**src/rtl/axis_pkg.sv**
```systemverilog
// Shared types and defaults for the AXI-Stream arbiter blocks.
// State encoding is fixed so status taps can decode it directly.
package axis_pkg;

  localparam int DEF_DATA_W = 8;
  localparam int DEF_CNT_W  = 16;

  typedef enum logic [1:0] {
    ST_IDLE   = 2'd0,
    ST_GRANT1 = 2'd1,
    ST_GRANT2 = 2'd2
  } state_t;

endpackage

```
**src/rtl/axis_out_reg.sv**
```systemverilog
// Single-entry AXI-Stream output register.
// Upstream may load whenever the slot is empty or draining this cycle.
module axis_out_reg #(
  parameter int DATA_W = 8
) (
  input  logic              clk,
  input  logic              reset,
  input  logic              i_valid,
  input  logic [DATA_W-1:0] i_data,
  input  logic              i_last,
  output logic              o_ready,
  output logic              o_valid,
  output logic [DATA_W-1:0] o_data,
  output logic              o_last,
  input  logic              i_ready
);

  logic              r_valid;
  logic [DATA_W-1:0] r_data;
  logic              r_last;
  logic              w_load;

  assign o_ready = ~r_valid | i_ready;
  assign w_load  = i_valid & o_ready;

  always_ff @(posedge clk) begin
    if (reset) begin
      r_valid <= 1'b0;
      r_data  <= '0;
      r_last  <= 1'b0;
    end else if (w_load) begin
      r_valid <= 1'b1;
      r_data  <= i_data;
      r_last  <= i_last;
    end else if (r_valid & i_ready) begin
      r_valid <= 1'b0;
    end
  end

  assign o_valid = r_valid;
  assign o_data  = r_data;
  assign o_last  = r_last;

endmodule

```
**src/rtl/axis_rr_arb2.sv**
```systemverilog
// Packet-aware round-robin arbiter for two AXI-Stream slaves.
// Grant is held from first beat through s_last, then re-arbitrated.
module axis_rr_arb2
  import axis_pkg::*;
#(
  parameter int DATA_W = DEF_DATA_W,
  parameter int CNT_W  = DEF_CNT_W
) (
  input  logic              clk,
  input  logic              reset,
  input  logic [DATA_W-1:0] s_data_1,
  input  logic              s_valid_1,
  output logic              s_ready_1,
  input  logic              s_last_1,
  input  logic [DATA_W-1:0] s_data_2,
  input  logic              s_valid_2,
  output logic              s_ready_2,
  input  logic              s_last_2,
  output logic [DATA_W-1:0] m_data,
  output logic              m_valid,
  input  logic              m_ready,
  output logic              m_last,
  output logic              sel,
  output logic              busy,
  output logic [CNT_W-1:0]  pkt_cnt_1,
  output logic [CNT_W-1:0]  pkt_cnt_2
);

  state_t             r_state;
  state_t             w_state_nxt;
  logic               r_sel;
  logic               w_sel_nxt;
  logic [CNT_W-1:0]   r_cnt_1;
  logic [CNT_W-1:0]   r_cnt_2;
  logic               w_out_rdy;
  logic               w_rdy_1;
  logic               w_rdy_2;
  logic               w_acc_1;
  logic               w_acc_2;
  logic               w_in_valid;
  logic [DATA_W-1:0]  w_in_data;
  logic               w_in_last;

  always_ff @(posedge clk) begin
    if (reset) begin
      r_state <= ST_IDLE;
      r_sel   <= 1'b1;
    end else begin
      r_state <= w_state_nxt;
      r_sel   <= w_sel_nxt;
    end
  end

  // In IDLE a tie goes to the port that did not win last time.
  always_comb begin
    w_state_nxt = r_state;
    w_sel_nxt   = r_sel;
    w_rdy_1     = 1'b0;
    w_rdy_2     = 1'b0;
    case (r_state)
      ST_IDLE: begin
        if (s_valid_1 && (!s_valid_2 || r_sel)) begin
          w_state_nxt = ST_GRANT1;
          w_sel_nxt   = 1'b0;
        end else if (s_valid_2) begin
          w_state_nxt = ST_GRANT2;
          w_sel_nxt   = 1'b1;
        end
      end
      ST_GRANT1: begin
        w_rdy_1 = w_out_rdy;
        if (s_valid_1 && w_out_rdy && s_last_1)
          w_state_nxt = ST_IDLE;
      end
      ST_GRANT2: begin
        w_rdy_2 = w_out_rdy;
        if (s_valid_2 && w_out_rdy && s_last_2)
          w_state_nxt = ST_IDLE;
      end
      default: w_state_nxt = ST_IDLE;
    endcase
  end

  assign w_acc_1    = s_valid_1 & w_rdy_1;
  assign w_acc_2    = s_valid_2 & w_rdy_2;
  assign w_in_valid = w_acc_1 | w_acc_2;
  assign w_in_data  = w_acc_2 ? s_data_2 : s_data_1;
  assign w_in_last  = w_acc_2 ? s_last_2 : s_last_1;

  axis_out_reg #(
    .DATA_W (DATA_W)
  ) u_out (
    .clk     (clk),
    .reset   (reset),
    .i_valid (w_in_valid),
    .i_data  (w_in_data),
    .i_last  (w_in_last),
    .o_ready (w_out_rdy),
    .o_valid (m_valid),
    .o_data  (m_data),
    .o_last  (m_last),
    .i_ready (m_ready)
  );

  always_ff @(posedge clk) begin
    if (reset) begin
      r_cnt_1 <= '0;
      r_cnt_2 <= '0;
    end else begin
      if (w_acc_1 && s_last_1)
        r_cnt_1 <= r_cnt_1 + CNT_W'(1);
      if (w_acc_2 && s_last_2)
        r_cnt_2 <= r_cnt_2 + CNT_W'(1);
    end
  end

  assign s_ready_1 = w_rdy_1;
  assign s_ready_2 = w_rdy_2;
  assign sel       = r_sel;
  assign busy      = (r_state != ST_IDLE);
  assign pkt_cnt_1 = r_cnt_1;
  assign pkt_cnt_2 = r_cnt_2;

endmodule

```
**config.mk**
```make
export PLATFORM = ihp-sg13g2
export DESIGN_NAME = axis_rr_arb2
export DESIGN_NICKNAME = d
export VERILOG_FILES = /design/src/rtl/axis_pkg.sv /design/src/rtl/axis_out_reg.sv /design/src/rtl/axis_rr_arb2.sv
export SDC_FILE = /design/constraint.sdc
export NUM_CORES = 1
export LEC_CHECK = 0
export BUFFER_PORTS_ARGS = -buffer_cell sg13g2_buf_4
export CAP_MARGIN = 20
export CORE_ASPECT_RATIO = 1.4
export CORE_MARGIN = 24
export CORE_UTILIZATION = 41
export CTS_CLUSTER_SIZE = 6
export DETAILED_ROUTE_END_ITERATION = 6
export PLACE_DENSITY = 0.62
export SYNTH_ARGS = -nofsm -noshare
export SYNTH_HDL_FRONTEND = slang
export SYNTH_SLANG_ARGS = --single-unit
```
**constraint.sdc**
```tcl
create_clock -name clk -period 1.4 [get_ports clk]
set_input_delay 0.28 -clock clk [delete_from_list [all_inputs] [get_ports clk]]
set_output_delay 0.28 -clock clk [all_outputs]
set_load 0.02 [all_outputs]
```
==> results by group, run 1 <==
Outcome
  • Status: finished clean

Yosys
  • Top FF cell, synth: dfrbpq_1
  • Register bit total from synthesis: 45
  • Synthesized area per cell: 16.4 µm²
  • Synth cell types: 29
  • Top cells by count, synth: 45 x dfrbpq_1, 37 x o21ai_1, 28 x a21oi_1
  • Dominant cell type by area after synthesis: dfrbpq_1
  • Sequential fraction of the synthesis area: 49.9%
  • Count leader, synth: dfrbpq_1
  • Mapped Cells: 269
  • Top cells by area, synth: dfrbpq_1 50%, o21ai_1 7.6%, a21oi_1 5.8%, or3_1 3.7%, nor2_1 3.0%
  • Synthesis Warnings: 1
  • Mapped cell area: 4420 µm²
  • Yosys top cell area share: 49.9%

Worst setup path
  • Crit path max fanout: 6
  • CP startpoint kind: register
  • Worst Path Arrival: 980 ps
  • R2r setup slk: 180 ps
  • Crit end category: primary output
  • CP Class: register to primary output
  • Slowest CP cell: dfrbpq_1
  • Worst r2r src: r_state[0]$_SDFFE_PP0P_
  • CP Cell Sequence: nand2b_1 -> buf_1 -> and2_1 -> buf_4
  • CP max stage delay: 200 ps
  • Critical Path Source: u_out.o_valid$_SDFFE_PP0P_
  • Worst path required time: 1120 ps

Min path
  • HP Start: s_valid_2
  • Hold Path Class: input port to register

CTS
  • Clk sinks: 45
  • CTS tree: built
  • # H-tree levels: 3
  • Setup bufs post-CTS: 0
  • Num CTS Buffers: 9
  • CTS max path bufs: 2
  • Worst-Skew Late Latency: 240 ps
  • Hold Buf Count CTS: 0
  • Reg clk slew, reported paths: 50 ps
  • Root buf cell: buf_4
  • Post-cts repair resize count: 0

Cells and area
  • Final instance area: 5920 µm²
  • Post-Layout Cell Count: 404
  • Filler Cells Inserted: 580
  • Nets: 426
  • Proportion of layout cells with a drive suffix above 1: 20.8%
  • Ant. Diodes: 0
  • Fin util: 57.9%
  • Area growth syn-to-layout: 34.1%

Route
  • Via count: 2,144
  • DR pass1 iterations: 4
  • 1st-iter DRT viols: 100
  • Final ANT Viol Nets: 0
  • Via density: 5.31
  • Routed WL: 9030 µm
  • # DRC: 0
  • Routed len/inst: 22.4 µm

Global route
  • Gr ovfl total: 0
  • Initial antenna violation count: 0
  • GRT Total Usage: 5.61%
  • Maximum number of pins on one net before global-route repair: 9
  • First-pass GRT wire length: 14,300 µm
  • Vias in the first global route: 2,264

Timing
  • Hold Fails Final Rpt: 0
  • Max Freq: 793 MHz
  • RSZ-0062 raised after global routing: no
  • Actual slew at the worst max-slew pin: 255 ps
  • Clock Skew: 5.73 ps
  • Fin Hold WS: 246 ps
  • Setup TNS: 0 ps
  • Period minus WS final: 1260 ps
  • Worst slew margin: 89.8%
  • Fin crit share: 90.1%
  • Final Max Tran Viols: 0
  • Final setup violation count: 0
  • Max-fanout violation count: 0

Floorplanning
  • Die area: 23,200 µm²
  • Core area: 10,200 µm²
  • Tap cells: 0
  • Core Rows: 31
  • # IOs: 69
  • Chip Width: 136 µm
  • Initial core utilization: 43.1%
  • Chip height: 171 µm

Power
  • Pleak: 300 nW
  • VDD IR-drop max: 4.16 mV
  • PwrDens: 434 nW/µm²

Placement
  • PortBufs: 68
  • DP Wirelength: 7220 µm
  • GP Congestion: 0.521
  • Placed insts: 392
  • Post-DP Area: 5780 µm²

Job
  • Max cap viols: 0
==> sequential cells by signal (all words and copies together), names as in the netlist <==
| name | flops |
|---|---|
| u_out.o_valid | 1 |
| sel | 1 |
| u_out.o_last | 1 |
| u_out.o_data | 8 |
| pkt_cnt_2 | 16 |
| r_state | 2 |
| pkt_cnt_1 | 16 |
==> per-stage QoR <==
step	setup slack [ps]	total power [mW]
final	138	2.57
after global routing	48.8	2.66
after CTS	128	2.60
after detailed placement	123	2.06
after global placement	135	2.06
after floorplan	270	1.94
==> power breakdown <==
| group | internal [mW] | switching (mW) |
|---|---|---|
| registers | 1.78 | 0.0184 |
| logic | 0.110 | 0.124 |
| clock network | 0.243 | 0.294 |
| total | 2.13 | 0.436 |
==> worst max-delay path: cells and delay by family, from the launching register on <==
kind / cells / cell delay (ps)
AND/OR/NAND/NOR: 2 / 280
buffers and inverters: 2 / 250
flip-flops: 1 / 200
==> layer usage <==
metal | global-route usage [%] | routed length (µm) | vias up
Metal5 | 0 | 0 | -
Metal4 | 0 | 16 | 0
Metal3 | 8.64 | 4000 | 8
Metal2 | 14.4 | 5010 | 924
Metal1 | - | - | 1212
==> cells by family after synthesis <==
| group | synth area share (%) |
|---|---|
| compound gates | 14.0 |
| xor+xnor | 2.30 |
| buf+inv | 4.52 |
| flops | 49.9 |
| mux | 2.88 |
| other cells | 0.164 |
| simple gates | 26.2 |
==> cells in the final DEF, fill, tap and decap left out, types with 4 or more instances in the layout <==
cell type and n:
inv_1 13, and2_1 4, nor3_1 6, buf_1 23, buf_4 78, nor2_1 18
and4_1 5, a21oi_1 28, mux2_1 7, nand2b_1 4, nand3_1 11, nor4_1 4
dfrbpq_1 45, or2_1 12, xnor2_1 4, or3_1 13, tiehi 45, nand4_1 10
nand2_1 11, o21ai_1 37, and3_1 5, nor2b_1 7
==> worst paths after layout <==
kind	endpoint	cells after the start
worst max register to register	pkt_cnt_2[4]$_SDFFE_PP0P_	7
worst min register to register	pkt_cnt_2[15]$_SDFFE_PP0P_	2
worst min-delay path	r_state[1]$_SDFFE_PP0P_	3
worst max-delay path	s_ready_2	4
==> cell type report <==
class | instances | area [µm²] | share of cell area, %
Clock buffer | 9 | 131 | 2.21
Timing Repair Buffer | 94 | 1190 | 20.0
Tie cell | 45 | 327 | 5.51
Inverter | 10 | 54.4 | 0.919
Multi-Input combinational cell | 198 | 2000 | 33.8
Clock inverter | 3 | 16.3 | 0.276
Sequential cell | 45 | 2200 | 37.2
(Power assumes the default switching activity.)
==> run 2, diff against run 1 <==
--- a/config.mk
+++ b/config.mk
@@ -9,10 +9,10 @@
 export CAP_MARGIN = 20
 export CORE_ASPECT_RATIO = 1.4
 export CORE_MARGIN = 24
-export CORE_UTILIZATION = 41
+export CORE_UTILIZATION = 40
 export CTS_CLUSTER_SIZE = 6
 export DETAILED_ROUTE_END_ITERATION = 6
-export PLACE_DENSITY = 0.62
+export PLACE_DENSITY = 0.6
 export SYNTH_ARGS = -nofsm -noshare
 export SYNTH_HDL_FRONTEND = slang
 export SYNTH_SLANG_ARGS = --single-unit
==> run 2 against run 1 <==
  * Register-to-register slack hardly changed
  * Largest cell class unchanged
  * Hold slack gained 19 ps
  * Critical endpoint is now pkt_cnt_2[5]$_SDFFE_PP0P_
  * Power decreased by 0.39%
  * First-iteration DRC count decreased by 16%
  * Sequential cell count unchanged
  * Sequential power is essentially flat
==> results by group, run 2 (synthesized netlist as in run 1, its figures left out) <==
Cells and area
  • Area growth syn-to-layout: 33.9%
  • Most frequent cells in the layout: 77 x buf_4, 45 x dfrbpq_1, 45 x tiehi
  • Ant. Diodes: 0
  • Proportion of layout cells with a drive suffix above 1: 20.6%
  • Nets: 425
  • Commonest non-fill, non-tap cell in the layout: buf_4

Timing
  • Hold Fails Final Rpt: 0
  • Final setup violation count: 0
  • Final Max Tran Viols: 0
  • Max-fanout violation count: 0
  • Fin crit share: 88.2%
  • RSZ-0062 raised after global routing: no
  • Worst slew margin: 89.7%
  • Max Freq: 810 MHz
  • Fin Hold WS: 266 ps
  • Setup TNS: 0 ps
  • Period minus WS final: 1230 ps
  • Actual slew at the worst max-slew pin: 257 ps
  • Clock Skew: 6.55 ps
  • Worst Setup Slack, final: 165 ps

CTS
  • CTS tree: built
  • Post-cts repair resize count: 0
  • CTS max path bufs: 2
  • Num CTS Buffers: 9
  • Hold Buf Count CTS: 0
  • Clk sinks: 45
  • Reg clk slew, reported paths: 40 ps
  • Setup bufs post-CTS: 0
  • Worst-Skew Late Latency: 220 ps
  • # H-tree levels: 3
  • Root buf cell: buf_4

Route
  • # DRC: 0
  • Wire length on Metal3: 3830 µm
  • DR pass1 iterations: 4
  • Routed WL: 9210 µm
  • Highest metal used: Metal4
  • Final ANT Viol Nets: 0
  • Via density: 5.33
  • Via count: 2,150
  • 1st-iter DRT viols: 84
  • Routed len/inst: 22.8 µm
  • WL Metal2: 5280 µm
  • Routed wl Metal4: 99 µm

Global route
  • Maximum number of pins on one net before global-route repair: 9
  • Gr ovfl total: 0
  • First-pass GRT wire length: 14,300 µm
  • GRT Total Usage: 5.36%
  • Vias in the first global route: 2,195
  • Initial antenna violation count: 0

Worst setup path
  • CP Cell Sequence: buf_1 -> nor2b_2 -> nand4_1 -> buf_1 -> buf_1 -> or3_1 -> a21oi_1
  • CP max stage delay: 240 ps
  • Most used cell, CP: buf_1
  • Reg2Reg Depth: 7
  • Worst r2r src: r_state[0]$_SDFFE_PP0P_
  • Critical Path Source: r_state[0]$_SDFFE_PP0P_
  • Worst Path Arrival: 1320 ps
  • CP Class: register to register
  • Slowest CP cell: dfrbpq_1
  • CP startpoint kind: register
  • R2r setup slk: 170 ps
  • Worst path required time: 1490 ps
  • Crit path max fanout: 7
  • Worst R2R End: pkt_cnt_2[5]$_SDFFE_PP0P_
  • Crit end category: register

Power
  • Pleak: 331 nW
  • Total Power: 2.56 mW
  • PwrDens: 433 nW/µm²
  • VDD IR-drop max: 4.44 mV

Floorplanning
  • Chip height: 172 µm
  • Chip Width: 137 µm
  • # IOs: 69
  • Core area: 10,700 µm²
  • Tap cells: 0
  • Die area: 23,600 µm²
  • Initial core utilization: 41.1%
  • Core Rows: 32

Min path
  • Hold EP: r_state[0]$_SDFFE_PP0P_
  • Hold Path Class: input port to register
  • Hold Crit Depth: 3
  • HP Start: s_valid_1

Placement
  • Pre-CTS setup slack: 98.2 ps
  • PortBufs: 68
  • GP Congestion: 0.527
  • DP Wirelength: 7360 µm

Job
  • Max cap viols: 0

Outcome
  • Status: finished clean
[run 2: cell count changes in the layout (fill, tap and decap cells not counted), sizes merged]
cell / before / now
buf: 103 / 102
[run 2: metrics by stage]
stage,instance area (µm²),instances,util (%)
floorplan,4740,313,-
global placement,5760,391,53.6
detailed placement,5760,391,53.6
CTS,5910,403,55.0
global route,5910,403,55.1
finish,5910,403,55.1
[run 2: layer usage]
layer | GRT usage (%) | up-vias
Metal5 | 0 | -
Metal4 | 0 | 0
Metal3 | 7.81 | 20
Metal2 | 14.6 | 919
Metal1 | - | 1211
[run 2: how the worst max path moves through the flow]
stage	end	slack (ps)	depth (start not counted)
2_1_floorplan	pkt_cnt_1[13]$_SDFFE_PP0P_	270	4
3_3_place_gp	pkt_cnt_2[14]$_SDFFE_PP0P_	130	7
3_5_place_dp	pkt_cnt_2[5]$_SDFFE_PP0P_	100	7
4_1_cts	s_ready_2	100	4
5_1_grt	pkt_cnt_2[15]$_SDFFE_PP0P_	40	7
6_report	pkt_cnt_2[5]$_SDFFE_PP0P_	170	7
[run 2: area by class of cell]
class                   instances  area (µm²)
repair buffers                 93        1170
inverters                      10        54.4
multi-input cells             198        2010
clock buffers                   9         131
flip-flops and latches         45        2200
tie cells                      45         327
clock inverters                 3        16.3
fillers                       625        4830
[run 2: power breakdown]
group	internal, mW	switching, mW
clock	0.243	0.283
sequential	1.78	0.0192
combinational	0.111	0.123
[run 2: worst max-delay path: cells and delay by family, from the launching register on]
family	cells	cell delay, ps
compound gates	1	90
buf+inv	3	390
flops	1	240
simple gates	3	380
